==> config.mk <==
export PLATFORM = asap7
export DESIGN_NAME = avmm_csr_master_flat
export DESIGN_NICKNAME = d
export VERILOG_FILES = /design/src/rtl/avmm_csr_master_if.sv /design/src/rtl/avmm_csr_master.sv /design/src/flat_wrapper.sv
export SDC_FILE = /design/constraint.sdc
export NUM_CORES = 1
export LEC_CHECK = 0
export ABC_AREA = 0
export BUFFER_PORTS_ARGS = -buffer_cell BUFx4_ASAP7_75t_R
export CORE_ASPECT_RATIO = 0.75
export CORE_MARGIN = 1
export CORE_UTILIZATION = 48
export CORNER = TC
export DETAILED_ROUTE_END_ITERATION = 6
export GPL_TIMING_DRIVEN = 0
export PLACE_DENSITY = 0.84
export SETUP_SLACK_MARGIN = 30.0
export SYNTH_ARGS = -nofsm -noshare
export SYNTH_HDL_FRONTEND = slang
export SYNTH_SLANG_ARGS = --single-unit
==> constraint.sdc <==
# times in ps, capacitances in fF
create_clock -name clk -period 255 [get_ports clk]
set_input_delay 51 -clock clk [delete_from_list [all_inputs] [get_ports clk]]
set_output_delay 51 -clock clk [all_outputs]
set_load 2 [all_outputs]
==> src/rtl/avmm_csr_master_if.sv <==
// Command/response and Avalon-MM signal bundle for avmm_csr_master.
// The master modport is the block's view; the slave modport is the
// environment's view (sequencer plus CSR slave).
interface avmm_csr_master_if #(
    parameter int ADDR_W = 3,
    parameter int DATA_W = 32
);
    logic              cmd_valid;
    logic              cmd_ready;
    logic              cmd_write;
    logic [ADDR_W-1:0] cmd_addr;
    logic [DATA_W-1:0] cmd_wdata;
    logic              rsp_valid;
    logic [DATA_W-1:0] rsp_rdata;
    logic              rsp_error;
    logic              busy;
    logic [ADDR_W-1:0] avm_address;
    logic              avm_read;
    logic              avm_write;
    logic [DATA_W-1:0] avm_writedata;
    logic [DATA_W-1:0] avm_readdata;
    logic              avm_waitrequest;

    modport master (
        input  cmd_valid, cmd_write, cmd_addr, cmd_wdata, avm_readdata, avm_waitrequest,
        output cmd_ready, rsp_valid, rsp_rdata, rsp_error, busy,
               avm_address, avm_read, avm_write, avm_writedata
    );

    modport slave (
        output cmd_valid, cmd_write, cmd_addr, cmd_wdata, avm_readdata, avm_waitrequest,
        input  cmd_ready, rsp_valid, rsp_rdata, rsp_error, busy,
               avm_address, avm_read, avm_write, avm_writedata
    );
endinterface

==> src/rtl/avmm_csr_master.sv <==
// Single-beat Avalon-MM host for CSR slaves: one command in flight,
// waitrequest with bounded stall timeout, fixed read latency, one
// response pulse per command.
module avmm_csr_master #(
    parameter int ADDR_W       = 3,
    parameter int DATA_W       = 32,
    parameter int READ_LATENCY = 1,
    parameter int TIMEOUT      = 255
) (
    input  logic                clk,
    input  logic                reset_n,
    avmm_csr_master_if.master   bus
);
    localparam int TW = $clog2(TIMEOUT + 1);

    typedef enum logic [1:0] {IDLE, REQ, RWAIT, RESP} state_t;

    state_t            state_q, state_d;
    logic [ADDR_W-1:0] addr_q, addr_d;
    logic [DATA_W-1:0] wdata_q, wdata_d;
    logic              rd_q, rd_d;
    logic              wr_q, wr_d;
    logic              rsp_valid_q, rsp_valid_d;
    logic [DATA_W-1:0] rdata_q, rdata_d;
    logic              err_q, err_d;
    logic [TW-1:0]     tmo_q, tmo_d;
    logic [2:0]        lat_q, lat_d;

    // Everything on the bus is registered except the state decodes.
    assign bus.cmd_ready     = (state_q == IDLE);
    assign bus.busy          = (state_q != IDLE);
    assign bus.avm_address   = addr_q;
    assign bus.avm_writedata = wdata_q;
    assign bus.avm_read      = rd_q;
    assign bus.avm_write     = wr_q;
    assign bus.rsp_valid     = rsp_valid_q;
    assign bus.rsp_rdata     = rdata_q;
    assign bus.rsp_error     = err_q;

    // State and datapath registers; reset abandons any transaction.
    always_ff @(posedge clk or negedge reset_n) begin
        if (!reset_n) begin
            state_q     <= IDLE;
            addr_q      <= '0;
            wdata_q     <= '0;
            rd_q        <= 1'b0;
            wr_q        <= 1'b0;
            rsp_valid_q <= 1'b0;
            rdata_q     <= '0;
            err_q       <= 1'b0;
            tmo_q       <= '0;
            lat_q       <= '0;
        end else begin
            state_q     <= state_d;
            addr_q      <= addr_d;
            wdata_q     <= wdata_d;
            rd_q        <= rd_d;
            wr_q        <= wr_d;
            rsp_valid_q <= rsp_valid_d;
            rdata_q     <= rdata_d;
            err_q       <= err_d;
            tmo_q       <= tmo_d;
            lat_q       <= lat_d;
        end
    end

    // Next-state and registered-output decode.
    always_comb begin
        state_d     = state_q;
        addr_d      = addr_q;
        wdata_d     = wdata_q;
        rd_d        = rd_q;
        wr_d        = wr_q;
        rsp_valid_d = 1'b0;
        rdata_d     = rdata_q;
        err_d       = err_q;
        tmo_d       = tmo_q;
        lat_d       = lat_q;
        case (state_q)
            IDLE: begin
                if (bus.cmd_valid) begin
                    addr_d  = bus.cmd_addr;
                    wdata_d = bus.cmd_wdata;
                    wr_d    = bus.cmd_write;
                    rd_d    = ~bus.cmd_write;
                    tmo_d   = '0;
                    state_d = REQ;
                end
            end
            REQ: begin
                // Acceptance wins over timeout on the same edge.
                if (!bus.avm_waitrequest) begin
                    rd_d = 1'b0;
                    wr_d = 1'b0;
                    if (wr_q) begin
                        err_d       = 1'b0;
                        rsp_valid_d = 1'b1;
                        state_d     = RESP;
                    end else if (READ_LATENCY == 0) begin
                        rdata_d     = bus.avm_readdata;
                        err_d       = 1'b0;
                        rsp_valid_d = 1'b1;
                        state_d     = RESP;
                    end else begin
                        lat_d   = 3'(READ_LATENCY);
                        state_d = RWAIT;
                    end
                end else begin
                    tmo_d = tmo_q + 1'b1;
                    if (tmo_q == TW'(TIMEOUT - 1)) begin
                        rd_d        = 1'b0;
                        wr_d        = 1'b0;
                        err_d       = 1'b1;
                        rsp_valid_d = 1'b1;
                        if (rd_q) rdata_d = '0;
                        state_d     = RESP;
                    end
                end
            end
            RWAIT: begin
                // Counter reaching zero marks the readdata-valid edge.
                if (lat_q <= 3'd1) begin
                    lat_d       = '0;
                    rdata_d     = bus.avm_readdata;
                    err_d       = 1'b0;
                    rsp_valid_d = 1'b1;
                    state_d     = RESP;
                end else begin
                    lat_d = lat_q - 3'd1;
                end
            end
            RESP: state_d = IDLE;
            default: state_d = IDLE;
        endcase
    end
endmodule

==> src/flat_wrapper.sv <==
// flat-port wrapper written by rule: the top's interface ports become plain ports
module avmm_csr_master_flat 
#(
    parameter int ADDR_W       = 3,
    parameter int DATA_W       = 32,
    parameter int READ_LATENCY = 1,
    parameter int TIMEOUT      = 255
)
  (clk, reset_n, bus_cmd_valid, bus_cmd_write, bus_cmd_addr, bus_cmd_wdata, bus_avm_readdata, bus_avm_waitrequest, bus_cmd_ready, bus_rsp_valid, bus_rsp_rdata, bus_rsp_error, bus_busy, bus_avm_address, bus_avm_read, bus_avm_write, bus_avm_writedata);
  avmm_csr_master_if #(.ADDR_W(ADDR_W), .DATA_W(DATA_W)) bus_i ();
  input  logic clk;
  input  logic reset_n;
  input wire logic [$bits(bus_i.cmd_valid)-1:0] bus_cmd_valid;
  input wire logic [$bits(bus_i.cmd_write)-1:0] bus_cmd_write;
  input wire logic [$bits(bus_i.cmd_addr)-1:0] bus_cmd_addr;
  input wire logic [$bits(bus_i.cmd_wdata)-1:0] bus_cmd_wdata;
  input wire logic [$bits(bus_i.avm_readdata)-1:0] bus_avm_readdata;
  input wire logic [$bits(bus_i.avm_waitrequest)-1:0] bus_avm_waitrequest;
  output wire logic [$bits(bus_i.cmd_ready)-1:0] bus_cmd_ready;
  output wire logic [$bits(bus_i.rsp_valid)-1:0] bus_rsp_valid;
  output wire logic [$bits(bus_i.rsp_rdata)-1:0] bus_rsp_rdata;
  output wire logic [$bits(bus_i.rsp_error)-1:0] bus_rsp_error;
  output wire logic [$bits(bus_i.busy)-1:0] bus_busy;
  output wire logic [$bits(bus_i.avm_address)-1:0] bus_avm_address;
  output wire logic [$bits(bus_i.avm_read)-1:0] bus_avm_read;
  output wire logic [$bits(bus_i.avm_write)-1:0] bus_avm_write;
  output wire logic [$bits(bus_i.avm_writedata)-1:0] bus_avm_writedata;
  assign bus_i.cmd_valid = bus_cmd_valid;
  assign bus_i.cmd_write = bus_cmd_write;
  assign bus_i.cmd_addr = bus_cmd_addr;
  assign bus_i.cmd_wdata = bus_cmd_wdata;
  assign bus_i.avm_readdata = bus_avm_readdata;
  assign bus_i.avm_waitrequest = bus_avm_waitrequest;
  assign bus_cmd_ready = bus_i.cmd_ready;
  assign bus_rsp_valid = bus_i.rsp_valid;
  assign bus_rsp_rdata = bus_i.rsp_rdata;
  assign bus_rsp_error = bus_i.rsp_error;
  assign bus_busy = bus_i.busy;
  assign bus_avm_address = bus_i.avm_address;
  assign bus_avm_read = bus_i.avm_read;
  assign bus_avm_write = bus_i.avm_write;
  assign bus_avm_writedata = bus_i.avm_writedata;
  avmm_csr_master #(.ADDR_W(ADDR_W), .DATA_W(DATA_W), .READ_LATENCY(READ_LATENCY), .TIMEOUT(TIMEOUT)) u_core (.clk(clk), .reset_n(reset_n), .bus(bus_i));
endmodule
==> Word-level counts from Yosys, hierarchy flattened <==
Cells that the tools add are included.
{ "word_totals": {"register_bits": 84, "in_bits": 72, "out_inout_bits": 73, "wordCells": 72} }
{ "op_classes": {"n_addsub": 2, "n_lt_le_gt_ge": 1, "eq_ne": 13, "mux": 34, "bitwise_logic": 1, "n_reduce_logical": 11} }
{ "op_table": {"columns": ["cell", "n"], "rows": [
  ["two-way mux 32 bit", 4],
  ["one-hot mux 32 bit (2 select lines)", 1],
  ["two-way mux 8 bit", 2],
  ["one-hot mux 8 bit (2 select lines)", 1],
  ["two-way mux 1 bit", 13],
  ["AND reduction 3 bit", 4],
  ["two-way mux 3 bit", 3],
  ["adder 8 x 1 -> 8 bit, second input constant", 1],
  ["equality test 8 bit, second input constant", 1],
  ["two-way mux 2 bit", 4],
  ["!= test 2 bit, second input constant", 4],
  ["one-hot mux 1 bit (2 select lines)", 4],
  ["one-hot mux 2 bit (4 select lines)", 1],
  ["!= test 2 x 1 -> 1 bit, second input constant", 3],
  ["!= test 3 x 2 -> 1 bit, second input constant", 2],
  ["one-hot mux 3 bit (2 select lines)", 1],
  ["nonzero test 2 bit", 3],
  ["AND reduction 5 bit", 1],
  ["equality test 2 bit, second input constant", 2],
  ["AND reduction 4 bit", 1],
  ["<= comparator 3 x 1 -> 1 bit, second input constant", 1],
  ["subtractor 3 x 1 -> 3 bit, second input constant", 1],
  ["equality test 2 x 1 -> 1 bit, second input constant", 1],
  ["logical NOT 2 bit", 1],
  ["other kinds (2)", 2]
]} }

==> Depth between registers and ports, before layout <==
Gate-level depths: netlist (run 1).
{ "depth": {"word_depth": 4, "ltp_mapped": 6, "ltp_nobuf": 5} }

==> Worst setup path before layout (run 1) <==
OpenSTA, ideal clock, no wires.
{ "synth_path": {"kind": "register -> register", "from": "register u_core.state_q[0]", "to": "register u_core.rdata_q[0] (netlist: u_core.bus.rsp_rdata[0])", "setup_ps": 8.7, "arrival_time_ps": 260.3, "required_time_ps": 246.3, "path_slack_ps": -14.0, "stages_incl_launch_ff": 6, "path_buffers": 1, "period_less_slack_ps": 269.0, "path_cell_list": "DFFASRHQNx1 -> INVx1 -> AND3x1 -> NAND2x1 -> BUFx2 -> OA221x2"} }
{ "synth_between": {"elab_chain_cells": 3, "elab_cells_between_ends": 9, "classes_between": "eq/ne (6); mux (1); reduce/logical (2)"} }
{ "synth_lines": {"columns": ["item", "line", "text"], "rows": [
  ["start, declared", "avmm_csr_master.sv:18", "state_t state_q, state_d;"],
  ["start signal, assigned", "avmm_csr_master.sv:54", "state_q <= state_d;"],
  ["equality test 2 x 1 -> 1 bit / equality test 2 bit (equally long branches)", "avmm_csr_master.sv:79", "case (state_q)"],
  ["!= test 2 x 1 -> 1 bit (no source line) (tied with other cells)", null, null],
  ["AND reduction 5 bit (no source line)", null, null],
  ["end signal, assigned", "avmm_csr_master.sv:60", "rdata_q <= rdata_d;"],
  ["end, declared", "avmm_csr_master.sv:24", "logic [DATA_W-1:0] rdata_q, rdata_d;"]
]} }
Several ways; a longest one is shown, not always the timed one.
A chain may end at the register's enable or synchronous reset.

==> Worst setup path after layout (run 1) <==
{ "layout_path": {"from": "register u_core.tmo_q[4]", "to": "register u_core.rdata_q[28] (netlist: u_core.bus.rsp_rdata[28])"} }
{ "layout_between": {"elab_chain_cells": 3} }
{ "layout_lines": {"columns": ["item", "line", "text"], "rows": [
  ["start, declared", "avmm_csr_master.sv:26", "logic [TW-1:0] tmo_q, tmo_d;"],
  ["start signal, assigned", "avmm_csr_master.sv:62", "tmo_q <= tmo_d;"],
  ["equality test 8 bit", "avmm_csr_master.sv:110", "if (tmo_q == TW'(TIMEOUT - 1)) begin"],
  ["!= test 2 x 1 -> 1 bit (no source line)", null, null],
  ["AND reduction 5 bit (no source line)", null, null]
]} }
Every way passes these cells.

==> out/metrics.yaml, run 1 <==
clocking:
  cts_htree_levels: 3
  cts.path.max_buffers: 2
  insertion_delay_ps: 65
  ctsRootBufferMaster: "BUFx4"
  cts_made_buffers: 9
  cts.sinks: 84
  clk_pin_slew_ps: 25
  cts_tree: "done"
  hold_buffers: 0
floorplan:
  die_h_um: 11.8
  std_cell_rows: 35
  start_util_pct: 49.9
  die_w_um: 15.1
  die_area_um2: 177
  io_pins: 145
  core_region_area_um2: 123
power_and_ir_drop:
  leakage_nw: 77.0
  power.total_mw: 2.43
  peakVddDrop_uv: 6760
  power_density_mw_per_mm2: 26300
final_layout:
  drive_above_1_share_pct: 49.7
  n_antenna_cell: 0
  fin_nets: 765
  final_cell_mix: "BUFx4, DFFASRHQNx1, TIEHIx1, INVx1, AO21x1"
  final_core_util_pct: 75.2
  stdcell_area_um2: 92.4
  mostFrequentLayoutCell: "BUFx4"
  syn2layout_area_growth_pct: 50.8
sta:
  tns_ps: -163
  finalSetupViolCount: 29
  relSlewSlack_pct: 36.9
  timing.final.hold_violations: 0
  min_period_over_period_pct: 103
  fin_ws_ps: -8.73
  max_freq_mhz: 3790
  report.final.slew_viol_count: 0
  skew_ps: 4.49
  rsz0062_at_grt: "true"
  min_period_ps: 264
  tightestPinTransition_ps: 202
yosys:
  yosysUniqueCellTypes: 29
  ys_ff_latch: 84
  yosys_warnings: 1
  synthCells: 395
  yosysSeqAreaShare_pct: 51.9
  yosysTopAreaCellShare_pct: 51.9
  yosys.area.top_type: "DFFASRHQNx1"
  synth_area_um2: 61.3
  synth.avg_cell_area_um2: 0.155
  yosys-top-cells-area: "DFFASRHQNx1, OA221x2, AO21x1, INVx1, AND2x2"
critical_path:
  crit_path_start_kind: "register"
  cp.arrival_ps: 323
  cp_cell_sequence: "OR4x1, OR5x1, BUFx3, BUFx6f, BUFx12f, OA221x2"
  critPathCaptureType: "register"
  setup.worst_path.class: "register to register"
  max_stage_delay_ps: 69
  critPathMaxFanout: 5
  worstPathRequired_ps: 314
  slowest_stage: "DFFASRHQNx1"
drt:
  drc: 0
  drt-vias-per-instance: 6.57
  avgRoutedWirePerCell_um: 2.01
  drtIter0Drc: 87
  dr.pass1.iters: 4
  ant_nets: 0
  vias: 5044
  routed_wl_um: 1540
place:
  dpl_cell_area_um2: 82.0
  port-buffer-count: 144
  dp_slack_ps: -21.9
  routabilityCongestion: 0.559
  dp.final_hpwl_um: 1040
outcome:
  violations: "setup timing"
  status: "finished, violations left"
global_routing:
  overflow: 0
  grt_use_total_pct: 9.81
  grt_pass1_wl_um: 2230
  grt_pass1_vias: 4623
  grt_max_degree: 85
hold_path:
  hold_class: "primary input to register"
job:
  cap_violations: 0
-- registers in the layout (all words and copies together), names as in the netlist --
register and count:
u_core.bus.rsp_rdata 32, u_core.bus.avm_read 1, u_core.state_q 2, u_core.lat_q 3
u_core.bus.avm_writedata 32, u_core.bus.rsp_error 1, u_core.bus.avm_address 3, u_core.bus.avm_write 1
u_core.bus.rsp_valid 1, u_core.tmo_q 8
-- what timing repair did --
| item | CTS | global route |
|---|---|---|
| resized for setup | 26 | 83 |
| setup endpoints to repair | 84 | 120 |
| pin swaps | 8 | 22 |
| setup buffers | 18 | 32 |
| cloned | 1 | 9 |
| hold endpoints to repair | 0 | 0 |
-- report_power, final --
part	leakage, nW	total (mW)	internal, mW	switching (mW)
sequential	14.3	0.693	0.628	0.0658
clock	2.31	0.256	0.124	0.132
combinational	60.4	1.48	0.833	0.650
-- cell families (layout without fill, tap and decap cells) --
logic type	Yosys count	after routing	synth area share, %
other	1	84	0.0713
DFF	84	84	51.9
buffers and inverters	109	328	9.39
and+or+nand+nor	74	75	11.0
AOI/OAI and AO/OA	127	127	27.6
-- routing by layer --
metal	wire length [µm]	track usage (%)	vias up
M1	-	-	1823
M2	530	20.7	2675
M3	740	19.5	424
M4	164	3.49	122
M5	108	4.85	0
M6	0	0	0
M7	0	0	-
-- synthesized netlist by cell type --
library cell	instances
TIEHIx1	1
BUFx4f	3
NOR3x1	2
AO31x2	2
OR5x1	3
INVx1	82
OAI22x1	1
AND5x1	1
AO211x2	1
OA22x2	2
OA211x2	3
AND2x2	39
DFFASRHQNx1	84
NOR2x1	2
AOI21x1	3
AND3x1	7
AOI211x1	1
BUFx2	23
OR3x1	5
AO32x1	1
AO21x1	72
OA21x2	4
NAND2x1	11
BUFx6f	1
OR4x1	1
OA221x2	32
OAI21x1	4
OR2x2	3
AOI22x1	1
-- through the flow --
stage / cells / hold WS (ps)
floorplan: 478 / 29.8
global placement: 692 / 59.7
detailed placement: 692 / 60.8
CTS: 727 / 14.6
global route: 768 / 12.9
finish: 768 / 14.8
-- path summary, 6_finish.rpt --
check,from,end,slack (ps),depth (start not counted)
worst max-delay path,u_core.tmo_q[4],u_core.bus.rsp_rdata[28],-9,6
worst min-delay path,bus_cmd_write,u_core.bus.avm_read,15,3
worst max register to register,u_core.tmo_q[4],u_core.bus.rsp_rdata[28],-9,6
worst min register to register,u_core.bus.avm_writedata[11],u_core.bus.avm_writedata[11],68,2
max in group asynchronous,reset_n,u_core.bus.avm_writedata[11],181,1
min in group asynchronous,reset_n,u_core.bus.rsp_rdata[14],21,1
-- critical path: cells and delay by family (launching register included) --
kind                   cells  cell delay, ps
AO/OA/AOI/OAI              1              31
AND/OR/NAND/NOR            2              94
flip-flops                 1              69
buffers and inverters      3              63
-- layout make-up --
| type | instances | area (µm²) |
|---|---|---|
| Sequential cell | 84 | 31.8 |
| Buffer | 27 | 3.91 |
| Inverter | 82 | 3.69 |
| Tap cell | 70 | 2.04 |
| Tie cell | 84 | 3.67 |
| Multi-Input combinational cell | 202 | 24.2 |
| Timing Repair Buffer | 203 | 21.2 |
| Clock inverter | 2 | 0.160 |
| Fill cell | 530 | 30.5 |
| Clock buffer | 14 | 1.68 |
Power figures use the tool's default switching activity.
==> run 2, diff against run 1 <==
- CORE_MARGIN: 1 -> 0.75
==> run 2 against run 1 <==
Net effect: the flow still finishes with violations (setup timing); critical endpoint is now u_core.bus.rsp_error; via count rose by 2.0%; wire length shrank 3.1%; cell count increased by 0.39%; hold slack got worse by 5.7 ps; non-clock buffer count rose by 2; design area increased by 0.62%; global-route usage increased by 1.2 points; die area decreased by 7.4%.
==> out/metrics.yaml, run 2 (synthesized netlist as in run 1, its figures left out) <==
sta:
  max_freq_mhz: 3890  # +2.7%
  fin_ws_ps: -1.86  # +6.87 ps
  tightestPinTransition_ps: 275  # +73.3 ps
  min_period_ps: 257  # -6.87 ps
  rsz0062_at_grt: "true"
  relSlewSlack_pct: 14.0  # -23 points
  finalSetupViolCount: 10  # -66%
  min_period_over_period_pct: 101  # -2.7 points
  skew_ps: 3.49  # -1.00 ps
  timing.final.hold_violations: 0  # unchanged
  report.final.slew_viol_count: 0  # unchanged
final_layout:
  n_antenna_cell: 0  # unchanged
  ff_latch_area_um2: 31.8  # unchanged
  fin_nets: 766  # +0.13%
  nFillCells: 556  # +4.9%
  final_cell_mix: "BUFx4, DFFASRHQNx1, TIEHIx1, INVx1, AO21x1"
  drive_above_1_share_pct: 49.9  # +0.22 points
  multi_input_area_um2: 24.1  # -0.30%
  mostFrequentLayoutCell: "BUFx4"
  final_core_util_pct: 73.5  # -1.6 points
  syn2layout_area_growth_pct: 51.7
floorplan:
  die_w_um: 14.6  # -3.3%
  std_cell_rows: 36  # +2.9%
  core_region_area_um2: 126  # +2.9%
  start_util_pct: 48.5  # -1.4 points
  io_pins: 145  # unchanged
  die_area_um2: 164  # -7.4%
  die_h_um: 11.3  # -4.2%
drt:
  ant_nets: 0  # unchanged
  vias: 5144  # +2.0%
  dr.pass1.iters: 4  # unchanged
  m3WireLength_um: 748  # +1.1%
  drtIter0Drc: 98  # +13%
  wl_m4_um: 162  # -1.2%
  routed_wl_um: 1500  # -3.1%
  wl_m2_um: 500  # -5.7%
  drt-vias-per-instance: 6.67  # +1.6%
  avgRoutedWirePerCell_um: 1.94  # -3.5%
  drc: 0  # unchanged
place:
  routabilityCongestion: 0.572  # +2.3%
  dp.final_hpwl_um: 984  # -5.3%
  port-buffer-count: 144  # unchanged
  dp_slack_ps: -17.5  # +4.45 ps
critical_path:
  cp.arrival_ps: 315  # -8 ps
  r2r_end: "u_core.bus.rsp_error"
  rrSetupSlack_ps: -2  # +7 ps
  setup.worst_path.class: "register to register"
  rr_startpoint: "u_core.tmo_q[1]"
  worstPathRequired_ps: 313  # about the same
  ff2ff_path_depth: 5  # -1
  critPathCaptureType: "register"
  crit_path_start_kind: "register"
  critPathMaxFanout: 6  # +1
global_routing:
  grt_use_total_pct: 11.0  # +1.2 points
  grt_pass1_vias: 4827  # +4.4%
  grt_max_degree: 85  # unchanged
  grt_pass1_wl_um: 2290  # +2.9%
  overflow: 0  # unchanged
clocking:
  cts_tree: "done"
  clk_pin_slew_ps: 25  # about the same
  insertion_delay_ps: 63  # -2 ps
  cts_made_buffers: 9  # unchanged
  cts.path.max_buffers: 2  # unchanged
  ctsRootBufferMaster: "BUFx4"
  cts.sinks: 84  # unchanged
  hold_buffers: 0  # unchanged
  cts_htree_levels: 3  # unchanged
power_and_ir_drop:
  power.total_mw: 2.47  # +1.4%
  power_density_mw_per_mm2: 26500  # +0.83%
  peakVddDrop_uv: 7170  # +6.0%
  leakage_nw: 77.7  # +0.94%
job:
  cap_violations: 0  # unchanged
hold_path:
  hold_class: "primary input to asynchronous set/reset pin"
outcome:
  violations: "setup timing"
  status: "finished, violations left"
-- run 2: worst max-delay path by stage --
stage,cells past startpoint,end,start,slack (ps)
finish,5,u_core.bus.rsp_error,u_core.tmo_q[1],-2
detailed placement,5,u_core.bus.rsp_rdata[2],u_core.state_q[0],-17
floorplan,5,u_core.state_q[1],u_core.tmo_q[3],4
global placement,5,u_core.bus.rsp_rdata[1],u_core.state_q[0],-15
CTS,3,bus_cmd_ready,u_core.state_q[1],0.2
global route,7,u_core.bus.rsp_rdata[12],u_core.state_q[0],-7
-- run 2: report_power, final --
part / internal (mW) / total [mW] / switching (mW)
clock: 0.115 / 0.245 / 0.131
sequential: 0.628 / 0.690 / 0.0617
combinational: 0.872 / 1.53 / 0.660
total: 1.61 / 2.47 / 0.853
-- run 2: metrics by stage --
step / std cells / TNS (ps) / hold slack [ps] / cell area, µm²
CTS: 746 / 0 / 15.5 / 89.7
floorplan: 478 / 0 / 29.8 / 65.3
detailed placement: 694 / -526 / 62.0 / 82.1
finish: 771 / -11.2 / 9.09 / 93.0
global placement: 694 / -449 / 61.2 / 82.1
global route: 771 / -178 / 12.9 / 93.0
-- run 2: cell type report --
class / instances / area share [%]
Clock inverter: 3 / 0.235
Clock buffer: 13 / 1.66
Sequential cell: 84 / 34.2
Timing Repair Buffer: 205 / 23.3
Buffer: 27 / 4.41
Tap cell: 72 / 2.26
Tie cell: 84 / 3.95
Multi-Input combinational cell: 201 / 25.9
Inverter: 82 / 3.98
-- run 2: layer usage --
layer | global-route usage (%) | vias to the layer above | part of all wire [%]
M6 | 0 | 0 | 0
M4 | 3.40 | 120 | 11
M7 | 0 | - | 0
M5 | 3.65 | 0 | 5.7
M1 | - | 1824 | -
M2 | 24.2 | 2756 | 33
M3 | 22.6 | 444 | 50
-- run 2: worst max-delay path, cell delays in order (launching register included) --
cell and delay [ps]:
DFFASRHQNx1 66, OR4x1 45, OR5x1 51, BUFx6f 30, AO21x1 28, AO32x1 30
-- run 2: what timing repair did --
action	in CTS	in global routing
setup buffers	25	25
pin swaps	37	10
cloned	11	0
gates resized for setup	83	40
setup endpoints to repair	82	118
==> run 3, diff against run 2 <==
- BUFFER_PORTS_ARGS: -buffer_cell BUFx4_ASAP7_75t_R -> default
- CORE_UTILIZATION: 48 -> 55
- DONT_BUFFER_PORTS: default -> 1
- PLACE_DENSITY: 0.84 -> 0.81
==> run 3 against run 2 <==
Net effect: the run still ends with setup timing unresolved; wire length down 17%; largest power group unchanged; count of clock-buffer cells in the layout up 2; critical path type unchanged; sequential power about the same; critical path depth up 1.
==> out/metrics.yaml, run 3 (synthesized netlist as in run 1, its figures left out) <==
outcome:
  status: "finished, violations left"
  violations: "setup timing"
sta:
  fin_ws_ps: -4.88  # -3.01 ps
  skew_ps: 4.00  # +0.505 ps
  finalSetupViolCount: 11  # +1
  tightestPinTransition_ps: 160  # -115 ps
  timing.final.hold_violations: 0  # unchanged
  max_freq_mhz: 3850  # -1.2%
  rsz0062_at_grt: "true"
  min_period_over_period_pct: 102  # +1.2 points
  report.final.slew_viol_count: 0  # unchanged
  tns_ps: -15.0  # -3.71 ps
  relSlewSlack_pct: 50.0  # +36 points
  holdWs_ps: 3.45  # -5.65 ps
  min_period_ps: 260  # +3.01 ps
hold_path:
  hold_class: "primary input to register"
clocking:
  clk_pin_slew_ps: 26  # about the same
  cts_made_buffers: 9  # unchanged
  cts.sinks: 84  # unchanged
  insertion_delay_ps: 64  # about the same
  cts.path.max_buffers: 2  # unchanged
  ctsRootBufferMaster: "BUFx4"
  cts_tree: "done"
  cts_htree_levels: 3  # unchanged
global_routing:
  grt_pass1_wl_um: 1870  # -18%
  grt_pass1_vias: 3860  # -20%
  overflow: 0  # unchanged
  grt_max_degree: 85  # unchanged
  grt_use_total_pct: 9.96  # -1.0 points
drt:
  ant_nets: 0  # unchanged
  routed_wl_um: 1240  # -17%
  drc: 0  # unchanged
  drtIter0Drc: 97  # -1.0%
  vias: 4259  # -17%
  drt-vias-per-instance: 7.07  # +6.0%
  avgRoutedWirePerCell_um: 2.06  # +6.3%
  dr.pass1.iters: 3  # -1
job:
  cap_violations: 0  # unchanged
place:
  dp.final_hpwl_um: 886  # -10%
  routabilityCongestion: 0.547  # -4.3%
  dpl_cell_area_um2: 67.2  # -18%
  placed_cells: 544  # -22%
  port-buffer-count: 0  # -100%
power_and_ir_drop:
  power.total_mw: 2.02  # -18%
  power_density_mw_per_mm2: 27000  # +1.9%
  peakVddDrop_uv: 7190  # +0.34%
  leakage_nw: 53.5  # -31%
critical_path:
  critPathMaxFanout: 8  # +2
  setup.worst_path.class: "register to register"
  cp_cell_sequence: "OR4x1, OR5x1, BUFx6f, BUFx6f, NAND2x2, OA21x2"
  critPathCaptureType: "register"
  cp.arrival_ps: 307  # -8 ps
  worstPathRequired_ps: 302  # -11 ps
  cp_common_cell: "BUFx6f"
  crit_buf_inv: 2  # +1
  slowest_stage: "DFFASRHQNx1"
  max_stage_delay_ps: 68  # +2 ps
  cpLargestDelayFamily: "simple AND/OR/NAND/NOR gates"
  crit_path_start_kind: "register"
final_layout:
  drive_above_1_share_pct: 34.1  # -16 points
  n_antenna_cell: 0  # unchanged
  final_cell_mix: "DFFASRHQNx1, TIEHIx1, INVx1, AO21x1, AND2x2"
  finalNonFillerCells: 602  # -22%
  stdcell_area_um2: 74.9  # -19%
  syn2layout_area_growth_pct: 22.1
  fin_nets: 603  # -21%
floorplan:
  io_pins: 145  # unchanged
  start_util_pct: 56.6  # +8.2 points
  std_cell_rows: 33  # -8.3%
  die_w_um: 13.7  # -5.9%
  core_region_area_um2: 108  # -14%
  die_h_um: 10.6  # -5.7%
  die_area_um2: 146  # -11%
## run 3: cell types whose count changed in the layout (fill, tap and decap cells not counted), moves of 2 or more
cell     before  now
INVx1        75   78
BUFx12f       6    3
BUFx3        43   27
BUFx10        1    3
BUFx4f       21    5
INVx2         6    3
INVx3         4    1
BUFx4       134    9
BUFx2         3   15
BUFx8         2    4
BUFx6f       35   18
## run 3: worst paths after layout
kind | start | cells after the start | slack [ps] | endpoint
setup / recovery | u_core.tmo_q[4] | 6 | -5 | u_core.state_q[1]
hold / removal | bus_cmd_addr[0] | 2 | 3 | u_core.bus.avm_address[0]
setup reg to reg | u_core.tmo_q[4] | 6 | -5 | u_core.state_q[1]
hold reg to reg | u_core.bus.avm_read | 1 | 63 | u_core.bus.avm_read
max in group asynchronous | reset_n | 2 | 188 | u_core.bus.rsp_rdata[29]
min in group asynchronous | reset_n | 2 | 9 | u_core.bus.rsp_rdata[20]
## run 3: what timing repair did
item | in CTS | in global routing
setup endpoints to repair | 82 | 84
pin swaps | 13 | 11
gates cloned | 1 | 5
setup buffers | 13 | 12
endpoints found under the hold margin | 86 | 7
hold buffers | 4 | 7
## run 3: area by class of cell
cell class,count,area (µm²)
tap,66,1.92
fill,484,33.4
inverter,82,3.66
clock buffer,15,2.06
clock inverter,1,0.0875
timing repair buffer,42,4.14
buffer,27,3.48
sequential,84,31.8
multi-input combinational,201,24.0
tie,84,3.67
## run 3: per-layer routing
layer	routed length, µm	GRT usage [%]	part of all wire (%)
M2	443	22.4	36
M3	561	18.7	45
M4	135	3.80	11
M5	101	4.41	8.1
M6	0	0	0
M7	0	0	0
## run 3: metrics by stage
| stage | util [%] | setup slack, ps |
|---|---|---|
| final | 69.2 | -4.88 |
| after global routing | 69.2 | -8.19 |
| after CTS | 66.2 | 1.08 |
| after detailed placement | 62.1 | -21.2 |
| after global placement | 62.1 | -18.3 |
| after floorplan | - | 4.04 |
## run 3: where the power goes
part           internal [mW]  switching (mW)  total [mW]  leakage [nW]
Combinational          0.491           0.559        1.05          36.5
Clock                  0.153           0.129       0.282          2.81
Sequential             0.628          0.0631       0.691          14.3
